### src/rtl/muldiv_unit.sv
// muldiv_unit: iterative multiply/divide unit that owns the HI/LO registers.
// Operands are converted to magnitudes at issue. One bit is processed per cycle
// (shift-add for multiply, restoring division for divide). Sign fixups are
// applied in a final cycle that also writes HI/LO.
module muldiv_unit #(
   parameter int WIDTH = 32
) (
   input  logic             clk,
   input  logic             rst,
   input  logic             start,
   input  logic [1:0]       op,
   input  logic [WIDTH-1:0] src_a,
   input  logic [WIDTH-1:0] src_b,
   input  logic             hi_we,
   input  logic             lo_we,
   input  logic [WIDTH-1:0] wdata,
   output logic             busy,
   output logic             done,
   output logic             div_by_zero,
   output logic [WIDTH-1:0] hi,
   output logic [WIDTH-1:0] lo
);

   localparam int            CW   = $clog2(WIDTH + 1);
   localparam logic [CW-1:0] LAST = CW'(WIDTH - 1);

   typedef enum logic [1:0] {
      S_IDLE = 2'd0,
      S_CALC = 2'd1,
      S_SIGN = 2'd2
   } state_t;

   state_t state_q, state_d;

   // Operation context captured at issue
   logic             is_div_q;
   logic             div0_q;
   logic             sign_a_q;
   logic             sign_b_q;
   logic [WIDTH-1:0] opnd_q;     // multiplicand (MUL) or divisor (DIV)
   logic [2*WIDTH-1:0] acc_q;    // {upper product | remainder, multiplier | quotient}
   logic [CW-1:0]    count_q;

   // Architectural registers and status
   logic [WIDTH-1:0] hi_q, lo_q;
   logic             done_q, dbz_q;

   // Issue-time operand preparation
   logic             op_signed;
   logic             sign_a_in, sign_b_in;
   logic [WIDTH-1:0] mag_a, mag_b;

   // Per-cycle step
   logic [WIDTH-1:0]   mul_add;
   logic [WIDTH:0]     mul_sum;
   logic [WIDTH:0]     div_trial;
   logic               div_ge;
   logic [WIDTH-1:0]   div_rem;
   logic [2*WIDTH-1:0] acc_step;

   // Sign fixups
   logic [2*WIDTH-1:0] prod_fix;
   logic [WIDTH-1:0]   quot_fix, rem_fix;
   logic [WIDTH-1:0]   res_hi, res_lo;

   // State register
   always_ff @(posedge clk or posedge rst) begin
      // NOTE: sequential state uses non-blocking assignments so every register
      // samples pre-edge values, regardless of statement order.
      if (rst) state_q <= S_IDLE;
      else     state_q <= state_d;
   end

   // Next-state logic: IDLE -> CALC (WIDTH cycles) -> SIGN -> IDLE
   always_comb begin
      // NOTE: a default assignment first keeps every path driven, so no latch is inferred.
      state_d = state_q;
      unique case (state_q)
         S_IDLE:  if (start) state_d = S_CALC;
         S_CALC:  if (count_q == LAST) state_d = S_SIGN;
         S_SIGN:  state_d = S_IDLE;
         default: state_d = S_IDLE;
      endcase
   end

   // FSM outputs: busy is decoded from the state register only
   always_comb begin
      busy = (state_q != S_IDLE);
   end

   // Operand magnitudes and signs; unsigned ops pass through unchanged
   always_comb begin
      op_signed = ~op[0];
      sign_a_in = op_signed & src_a[WIDTH-1];
      sign_b_in = op_signed & src_b[WIDTH-1];
      mag_a     = sign_a_in ? -src_a : src_a;
      mag_b     = sign_b_in ? -src_b : src_b;
   end

   // One iteration: shift-add multiply or restoring-division step
   always_comb begin
      mul_add   = acc_q[0] ? opnd_q : '0;
      mul_sum   = {1'b0, acc_q[2*WIDTH-1:WIDTH]} + {1'b0, mul_add};
      div_trial = {acc_q[2*WIDTH-1:WIDTH], acc_q[WIDTH-1]};
      div_ge    = (div_trial >= {1'b0, opnd_q});
      // The trial is below twice the divisor, so a WIDTH-bit difference is exact
      div_rem   = div_ge ? (div_trial[WIDTH-1:0] - opnd_q) : div_trial[WIDTH-1:0];
      if (is_div_q) acc_step = {div_rem, acc_q[WIDTH-2:0], div_ge};
      else          acc_step = {mul_sum, acc_q[WIDTH-1:1]};
   end

   // Sign fixups and final HI/LO selection
   always_comb begin
      prod_fix = (sign_a_q ^ sign_b_q) ? -acc_q : acc_q;
      quot_fix = (sign_a_q ^ sign_b_q) ? -acc_q[WIDTH-1:0] : acc_q[WIDTH-1:0];
      // Remainder follows the dividend; with a zero divisor it equals src_a
      rem_fix  = sign_a_q ? -acc_q[2*WIDTH-1:WIDTH] : acc_q[2*WIDTH-1:WIDTH];
      if (is_div_q) begin
         res_hi = rem_fix;
         res_lo = div0_q ? '1 : quot_fix;
      end else begin
         res_hi = prod_fix[2*WIDTH-1:WIDTH];
         res_lo = prod_fix[WIDTH-1:0];
      end
   end

   // Datapath: issue capture, iteration, result write-back and MTHI/MTLO
   always_ff @(posedge clk or posedge rst) begin
      if (rst) begin
         is_div_q <= 1'b0;
         div0_q   <= 1'b0;
         sign_a_q <= 1'b0;
         sign_b_q <= 1'b0;
         opnd_q   <= '0;
         acc_q    <= '0;
         count_q  <= '0;
         hi_q     <= '0;
         lo_q     <= '0;
         done_q   <= 1'b0;
         dbz_q    <= 1'b0;
      end else begin
         done_q <= 1'b0;
         unique case (state_q)
            S_IDLE: begin
               if (start) begin
                  is_div_q <= op[1];
                  div0_q   <= op[1] & (src_b == '0);
                  sign_a_q <= sign_a_in;
                  sign_b_q <= sign_b_in;
                  opnd_q   <= op[1] ? mag_b : mag_a;
                  acc_q    <= {{WIDTH{1'b0}}, (op[1] ? mag_a : mag_b)};
                  count_q  <= '0;
               end else begin
                  if (hi_we) hi_q <= wdata;
                  if (lo_we) lo_q <= wdata;
               end
            end
            S_CALC: begin
               acc_q   <= acc_step;
               count_q <= count_q + CW'(1);
            end
            S_SIGN: begin
               hi_q   <= res_hi;
               lo_q   <= res_lo;
               done_q <= 1'b1;
               dbz_q  <= div0_q;
            end
            default: ;
         endcase
      end
   end

   assign hi          = hi_q;
   assign lo          = lo_q;
   assign done        = done_q;
   assign div_by_zero = dbz_q;

endmodule

### config.mk
export PLATFORM = ihp-sg13g2
export DESIGN_NAME = muldiv_unit
export DESIGN_NICKNAME = d
export VERILOG_FILES = /design/src/rtl/muldiv_unit.sv
export SDC_FILE = /design/constraint.sdc
export NUM_CORES = 1
export LEC_CHECK = 0
export BUFFER_PORTS_ARGS = -buffer_cell sg13g2_buf_2
export CORE_ASPECT_RATIO = 1.75
export CORE_MARGIN = 22
export CORE_UTILIZATION = 42
export DETAILED_ROUTE_END_ITERATION = 10
export GPL_TIMING_DRIVEN = 0
export PLACE_DENSITY = 0.7
export SYNTH_ARGS = -nofsm -noshare
export SYNTH_HDL_FRONTEND = slang
export SYNTH_SLANG_ARGS = --single-unit
### constraint.sdc
create_clock -name clk -period 5.8 [get_ports clk]
set_input_delay 1.45 -clock clk [delete_from_list [all_inputs] [get_ports clk]]
set_output_delay 1.45 -clock clk [all_outputs]
set_load 0.05 [all_outputs]
==> results_dict.tcl, run 1 <==
set metrics [dict create \
    status "finished, violations left" \
    violations "fanout limit" \
    nWellTaps 0 \
    start_util 0.424 \
    synth_top_flop_cell "dfrbpq_1" \
    synth_cells 2367 \
    pin_count 170 \
    synth_seq_cells 174 \
    ys_types 33 \
    min_period_over_period 0.731 \
    fmax_mhz 236 \
    finalSetupViolCount 0 \
    synth_fp_nets 2470 \
    first_pass_iters 7 \
    required_ns 5.95 \
    drv_cap 0 \
    cts_tree "built" \
    worst_setup_path_start_kind "flip-flop" \
    ant_nets 0 \
    hpwl_um 87000 \
    clock_skew_ns 0.0187 \
    via_per_inst 7.29 \
    clk_path_buf_depth 3 \
    synth_warnings 1 \
    grt_util_metal3 0.165 \
    fanout_violations 1 \
    final_layout_size_suffix_gt1_frac 0.0880 \
    worstPathMaxFanout 8 \
    n_antenna_cell 0 \
    synth_area_leaders "dfrbpq_1 (29%), o21ai_1 (8.3%), xnor2_1 (8.1%)" \
    synth_common_cells "nand2_1 (281), buf_1 (276), o21ai_1 (270)" \
    via_count 20200 \
    criticalPathCategory "reg -> reg" \
    ys_seq_area_frac 0.289 \
    cts-resized-gates 0 \
    drc_errors 0 \
    syn_area_um2 29500 \
    die_area_um2 96500 \
    cts_buffers 49 \
    clk_pin_slew_ns 0.02 \
    rsz0062_at_grt "false" \
    nFillCells 4178 \
    tightest_slew_ns 0.445 \
    hold_ws_ns 0.281 \
    drtIter0Drc 2103 \
    insertion_delay_ns 0.30 \
    use_metal2 0.350 \
    max-vdd-ir-drop_uv 6730 \
    core_region_area_um2 69600 \
    grt_max_degree 17 \
    die_height_um 395 \
    grt_pass1_wl_um 147000 \
    synth_top_cell_by_area "dfrbpq_1" \
    use_metal4 0.0698 \
    rows 92 \
    finalMaxSlewViolations 0 \
    synth_area_per_cell_um2 12.5 \
    worstHoldPathType "reg -> reg" \
    grt-ovfl-total 0 \
    root_buffer "buf_16" \
    finish.utilization 0.497 \
    cts_hold_buf 0 \
    portBuffers 158 \
    hold_viol 0 \
    grt_usage 0.140 \
    p_per_area_nw_per_um2 288 \
    period_needed_ns 4.24 \
    routed_wl_um 103000 \
    cts.htree.levels 5 \
    area_growth_pct 17.2 \
    synth_top_cell_area_share 0.289 \
    synth_most_common_cell "nand2_1" \
    power_leakage_nw 2370 \
    fin_nets 2864 \
    endpoint_kind "flip-flop" \
    clkSinkCount 174 \
    wl_per_cell_um 37.3 \
    place.gp.congestion 0.589 \
    die_x_um 244 \
    cts_setup_buffers 0 \
    worstPathArrival_ns 4.39 \
    antenna_found_initial 0 \
    first_global_vias 18200 \
    maxSlewHeadroom 0.822 \
    top_usage_layer "Metal2" \
]
-- kinds of logic (layout without fill, tap and decap cells) --
family,count (synthesis),after routing,share of synthesized area
xor+xnor,225,225,0.111
compound gates,648,648,0.218
mux,56,56,0.0344
simple gates,868,868,0.253
buf+inv,396,802,0.0944
flops,174,174,0.289
-- final timing paths --
path | startpoint | end | slack [ns] | cells past startpoint
worst min-delay path | count_q[5] | state_q[1] | 0.28 | 1
worst min register to register | count_q[5] | state_q[1] | 0.28 | 1
max in group asynchronous | rst | div0_q | 3.29 | 6
worst max-delay path | acc_q[0] | acc_q[32] | 1.56 | 20
min in group asynchronous | rst | acc_q[62] | 1.66 | 3
worst max register to register | acc_q[0] | acc_q[32] | 1.56 | 20
-- per-stage QoR --
stage	instances	TNS [ns]	power [mW]	area (um2)	setup slack (ns)
after floorplan	2367	0	6.28	29500	1.19
after global placement	2525	-15.21	7.76	30900	-0.200
after detailed placement	2710	0	8.09	32300	1.73
after CTS	2773	0	9.83	34600	1.71
after global routing	2773	0	10.5	34600	1.43
final	2773	0	9.97	34600	1.56
-- cell usage in the layout (no fill, tap or decap), types with 7 or more instances in the layout --
cell,n
nand2b_1,64
a21oi_1,178
dfrbpq_1,174
nor3_1,62
nor2b_1,37
and3_1,35
mux2_1,56
nand4_1,20
a22oi_1,116
nand3b_1,11
or2_1,17
xnor2_1,165
nor2_1,184
or3_1,9
inv_1,109
a221oi_1,30
buf_16,49
a21o_1,53
nand3_1,58
buf_1,461
nor4_1,34
xor2_1,60
nand2_1,281
and2_1,34
o21ai_1,270
buf_4,7
buf_2,176
-- layer usage --
layer	share of wire	routed length, um
Metal2	0.44	45400
Metal3	0.34	35200
Metal4	0.22	22600
Metal5	0.0025	259
-- layout make-up --
| class | count | area [um2] | share of cell area |
|---|---|---|---|
| multi-input combinational | 1797 | 18200 | 0.526 |
| timing repair buffer | 343 | 2780 | 0.0803 |
| sequential | 174 | 8520 | 0.246 |
| clock buffer | 49 | 2220 | 0.0643 |
| buffer | 301 | 2270 | 0.0656 |
| clock inverter | 14 | 76.2 | 0.00220 |
| inverter | 95 | 517 | 0.0149 |
-- registers in the layout, summed over array words and instances, names as in the netlist --
name / cells
acc_q: 64
div0_q: 1
is_div_q: 1
lo: 32
done: 1
sign_b_q: 1
div_by_zero: 1
hi: 32
count_q: 6
sign_a_q: 1
state_q: 2
opnd_q: 32
-- power breakdown --
part	switching [mW]	internal (mW)
combinational	3.74	1.96
sequential	0.146	2.40
clock	0.496	1.23
-- critical path, cell delays in order, from the launching register on --
cell      delay [ns]
dfrbpq_1        0.17
buf_4           0.14
buf_1           0.15
buf_1           0.21
buf_1           0.18
buf_1           0.25
buf_1           0.17
buf_1           0.23
buf_1           0.15
buf_1           0.25
buf_1           0.21
buf_1           0.32
buf_1           0.23
buf_1           0.28
buf_1           0.22
buf_1           0.36
nand2_1         0.16
xnor2_1         0.13
nor2_1          0.11
a21oi_1         0.07
o21ai_1         0.11
Note: power is estimated with default switching activity, not from simulation.
==> run 2, diff against run 1 <==
--- a/config.mk
+++ b/config.mk
@@ -11,7 +11,7 @@
 export CORE_UTILIZATION = 42
 export DETAILED_ROUTE_END_ITERATION = 10
 export GPL_TIMING_DRIVEN = 0
-export PLACE_DENSITY = 0.7
+export PLACE_DENSITY = 0.72
 export SYNTH_ARGS = -nofsm -noshare
 export SYNTH_HDL_FRONTEND = slang
 export SYNTH_SLANG_ARGS = --single-unit
==> constraint.sdc (replaced) <==
create_clock -name clk -period 3.9 [get_ports clk]
set_input_delay 0.975 -clock clk [delete_from_list [all_inputs] [get_ports clk]]
set_output_delay 0.975 -clock clk [all_outputs]
set_load 0.05 [all_outputs]
==> run 2 against run 1 <==
Compared with the run above: the run still ends with fanout limit unresolved; total power grew 49%; register-to-register slack worse by 1.4 ns; setup slack got worse by 1.4 ns; die area stayed put; sequential share of layout area barely moved.
==> results_dict.tcl, run 2 (same netlist as run 1, synthesis figures left out) <==
set metrics [dict create \
    status "finished, violations left" \
    violations "fanout limit" \
    wl_per_cell_um 37.1 \
    die_area_um2 96500 \
    via_per_inst 7.32 \
    insertion_delay_ns 0.31 \
    root_buffer "buf_16" \
    required_ns 4.04 \
    grt_usage 0.138 \
    die_height_um 395 \
    max-vdd-ir-drop_uv 23200 \
    wl_metal4_um 23400 \
    worstPathMaxFanout 8 \
    grt-ovfl-total 0 \
    layout_commonest_cell "buf_1" \
    drc_errors 0 \
    rows 92 \
    fmax_mhz 268 \
    fanout_violations 1 \
    min_period_over_period 0.957 \
    hpwl_um 86100 \
    drv_cap 0 \
    tightest_slew_ns 0.417 \
    cts_buffers 49 \
    p_per_area_nw_per_um2 429 \
    area_growth_pct 17.3 \
    finalSetupViolCount 0 \
    cts_tree "built" \
    antenna_found_initial 0 \
    grt_max_degree 17 \
    endpoint_kind "flip-flop" \
    first_global_vias 18300 \
    hold_viol 0 \
    power_leakage_nw 2370 \
    nWellTaps 0 \
    power_mw 14.9 \
    maxSlewHeadroom 0.833 \
    cts_hold_buf 0 \
    portBuffers 158 \
    tns_ns 0 \
    worstHoldPathType "reg -> reg" \
    finalMaxSlewViolations 0 \
    fin_nets 2866 \
    grt_pass1_wl_um 145000 \
    via_count 20300 \
    ant_nets 0 \
    final_cells 2775 \
    clk_pin_slew_ns 0.02 \
    placed_cells 2712 \
    largest_reg_flops 64 \
    clock_skew_ns 0.0201 \
    hold_ws_ns 0.287 \
    place.gp.congestion 0.601 \
    pin_count 170 \
    final_layout_size_suffix_gt1_frac 0.0905 \
    worst_setup_path_start_kind "flip-flop" \
    criticalPathCategory "reg -> reg" \
    regMostFlops "acc_q" \
    first_pass_iters 5 \
    drtIter0Drc 2343 \
    wl_metal2_um 45300 \
    wl_metal3_um 33900 \
    die_x_um 244 \
    clkSinkCount 174 \
    clk_path_buf_depth 3 \
    cts.htree.levels 5 \
    period_needed_ns 3.73 \
    final_cell_mix "buf_1 (457), nand2_1 (281), o21ai_1 (270), nor2_1 (184), buf_2 (181)" \
    core_region_area_um2 69600 \
    start_util 0.424 \
    rsz0062_at_grt "false" \
    n_antenna_cell 0 \
    routed_wl_um 103000 \
    worstPathArrival_ns 3.87 \
]
## run 2: worst max-delay path, stage by stage (launching register included)
cell and delay, ns:
dfrbpq_1 0.17, buf_4 0.15, buf_1 0.14, buf_1 0.20
buf_1 0.17, buf_1 0.26, buf_1 0.18, buf_2 0.18
buf_1 0.13, buf_1 0.24, buf_1 0.20, buf_2 0.20
buf_1 0.17, buf_2 0.21, buf_1 0.13, buf_1 0.24
a22oi_1 0.17, xor2_1 0.14, nor2_1 0.07, a21oi_1 0.05
o21ai_1 0.16
## run 2: area by class of cell
type	instances	area, um2
Inverter	95	519
Sequential cell	174	8520
Clock inverter	14	76.2
Clock buffer	49	2220
Timing Repair Buffer	345	2810
Fill cell	4203	35000
Buffer	301	2270
Multi-Input combinational cell	1797	18200
## run 2: metrics by stage
stage                util  instance area [um2]  setup slack (ns)
floorplan               -                29500             0.884
global placement    0.445                31000             0.350
detailed placement  0.464                32300            -0.160
CTS                 0.497                34600            0.0827
global route        0.497                34600            0.0544
finish              0.497                34600             0.169
## run 2: power breakdown
part	switching, mW	internal, mW
sequential	0.218	3.56
clock	0.744	1.83
combinational	5.58	2.93
## run 2: path summary, 6_finish.rpt
check,startpoint,end,slack (ns),depth (start not counted)
max reg2reg,acc_q[0],acc_q[43],0.17,20
min reg2reg,count_q[5],state_q[1],0.29,1
min,count_q[5],state_q[1],0.29,1
max,acc_q[0],acc_q[43],0.17,20
min in group asynchronous,rst,count_q[2],1.12,3
max in group asynchronous,rst,acc_q[45],1.98,6
## run 2: routing by layer
| metal | vias up | track usage | share of wire |
|---|---|---|---|
| Metal1 | 8976 | - | - |
| Metal4 | 59 | 0.0734 | 0.23 |
| Metal2 | 9386 | 0.349 | 0.44 |
| Metal3 | 1896 | 0.158 | 0.33 |
| Metal5 | - | 0 | 0.0027 |
## run 2: repair_timing
action	4_1_cts	5_1_grt
setup buffers	0	0
pin swaps	0	0
endpoints found under the setup margin	8	13
resized for setup	2	5
==> run 3, diff against run 2 <==
--- a/config.mk
+++ b/config.mk
@@ -8,10 +8,10 @@
 export BUFFER_PORTS_ARGS = -buffer_cell sg13g2_buf_2
 export CORE_ASPECT_RATIO = 1.75
 export CORE_MARGIN = 22
-export CORE_UTILIZATION = 42
+export CORE_UTILIZATION = 40
 export DETAILED_ROUTE_END_ITERATION = 10
 export GPL_TIMING_DRIVEN = 0
-export PLACE_DENSITY = 0.72
+export PLACE_DENSITY = 0.7
 export SYNTH_ARGS = -nofsm -noshare
 export SYNTH_HDL_FRONTEND = slang
 export SYNTH_SLANG_ARGS = --single-unit
==> run 3 against run 2 <==
Compared with the run above: non-clock buffer count is 1 lower; via count is 0.89% lower; combinational power hardly changed; sequential power hardly changed; the flow still finishes with violations (fanout limit); first-iteration DRC count is 8.5% lower; critical path type unchanged.
==> results_dict.tcl, run 3 (same netlist as run 1, synthesis figures left out) <==
set metrics [dict create \
    wl_metal2_um 46700 \
    hpwl_um 87100 \
    fanout_violations 1 \
    worst_setup_path_start_kind "flip-flop" \
    core_region_area_um2 72800 \
    hold_ws_ns 0.286 \
    grt_pass1_wl_um 148000 \
    cts_buffers 49 \
    worstPathArrival_ns 3.90 \
    violations "fanout limit" \
    clkSinkCount 174 \
    routed_wl_um 104000 \
    pin_count 170 \
    endpoint_kind "flip-flop" \
    via_count 20100 \
    antenna_found_initial 0 \
    ant_nets 0 \
    drc_errors 0 \
    cts_setup_buffers 0 \
    clk_path_buf_depth 3 \
    regMostFlops "acc_q" \
    drtIter0Drc 2145 \
    first_global_vias 18300 \
    period_needed_ns 3.76 \
    place.gp.congestion 0.611 \
    drv_cap 0 \
    status "finished, violations left" \
    criticalPathCategory "reg -> reg" \
    start_util 0.405 \
    power_leakage_nw 2560 \
    die_area_um2 101000 \
    first_pass_iters 5 \
    hold_viol 0 \
    final_layout_size_suffix_gt1_frac 0.0905 \
    grt-ovfl-total 0 \
    max-vdd-ir-drop_uv 10700 \
    final_cell_mix "buf_1 (456), nand2_1 (281), o21ai_1 (270), nor2_1 (184), buf_2 (182)" \
    routed.top_layer "Metal5" \
    area_growth_pct 17.3 \
    root_buffer "buf_16" \
    clk_pin_slew_ns 0.02 \
    finalSetupViolCount 0 \
    tns_ns 0 \
    cts_tree "built" \
    via_per_inst 7.26 \
    largest_reg_flops 64 \
    maxSlewHeadroom 0.831 \
    worstHoldPathType "reg -> reg" \
    insertion_delay_ns 0.31 \
    n_antenna_cell 0 \
    nWellTaps 0 \
    rsz0062_at_grt "false" \
    grt_usage 0.134 \
    wl_per_cell_um 37.4 \
    min_period_over_period 0.965 \
    p_per_area_nw_per_um2 431 \
    hold_path_depth 1 \
    die_x_um 249 \
    reg2reg_depth 20 \
    nFillCells 4492 \
    required_ns 4.04 \
    grt_max_degree 17 \
    tightest_slew_ns 0.423 \
    layout_commonest_cell "buf_1" \
    fmax_mhz 266 \
    rows 94 \
    wl_metal3_um 34800 \
    wl_metal4_um 22200 \
    fin_nets 2865 \
    worstPathMaxFanout 8 \
    die_height_um 403 \
    finalMaxSlewViolations 0 \
    power_mw 14.9 \
    clock_skew_ns 0.0201 \
    portBuffers 158 \
    cts.htree.levels 5 \
]
-- run 3: cell count changes in the layout (fill, tap and decap cells not counted), sizes merged --
| cell | delta |
|---|---|
| buf | -1 |
-- run 3: what timing repair did --
action	4_1_cts	5_1_grt
hold buffers	0	0
endpoints found under the setup margin	8	17
gates resized for setup	2	4
pin swaps	0	0
-- run 3: final cells by class --
cell class	instances	area, um2	share of cell area
inverters	95	519	0.0150
plain buffers	300	2260	0.0653
repair buffers	345	2800	0.0809
clock inverters	14	76.2	0.00220
clock buffers	49	2220	0.0642
multi-input cells	1797	18200	0.526
flip-flops and latches	174	8520	0.246
-- run 3: metal layers --
| layer | vias up | GRT usage |
|---|---|---|
| Metal1 | 8960 | - |
| Metal3 | 1694 | 0.153 |
| Metal4 | 36 | 0.0669 |
| Metal2 | 9446 | 0.341 |
| Metal5 | - | 0 |
-- run 3: path summary, 6_finish.rpt --
check                            from    endpoint  slack [ns]
min reg2reg                count_q[5]  state_q[1]        0.29
max in group asynchronous         rst    sign_b_q        1.60
max reg2reg                  acc_q[0]   acc_q[43]        0.14
max                          acc_q[0]   acc_q[43]        0.14
min in group asynchronous         rst   acc_q[63]        1.29
min                        count_q[5]  state_q[1]        0.29
-- run 3: power by group --
part           internal [mW]  switching (mW)
logic                   2.93            5.61
registers               3.56           0.230
clock network           1.83           0.749
-- run 3: stage by stage --
stage,setup slack (ns),cells,utilization,area [um2]
after floorplan,0.884,2367,-,29500
after global placement,0.352,2525,0.425,31000
after detailed placement,-0.190,2712,0.444,32300
after CTS,0.0623,2775,0.475,34600
after global routing,0.0208,2774,0.475,34600
final,0.136,2774,0.475,34600
-- run 3: worst max-delay path: stages, from the launching register on --
cell,delay [ns]
dfrbpq_1,0.17
buf_4,0.15
buf_1,0.15
buf_1,0.21
buf_1,0.17
buf_1,0.25
buf_1,0.18
buf_1,0.23
buf_1,0.19
buf_2,0.19
buf_1,0.17
buf_2,0.20
buf_1,0.20
buf_2,0.22
buf_1,0.13
buf_1,0.23
a22oi_1,0.15
xor2_1,0.13
nor2_1,0.07
a21oi_1,0.07
o21ai_1,0.16
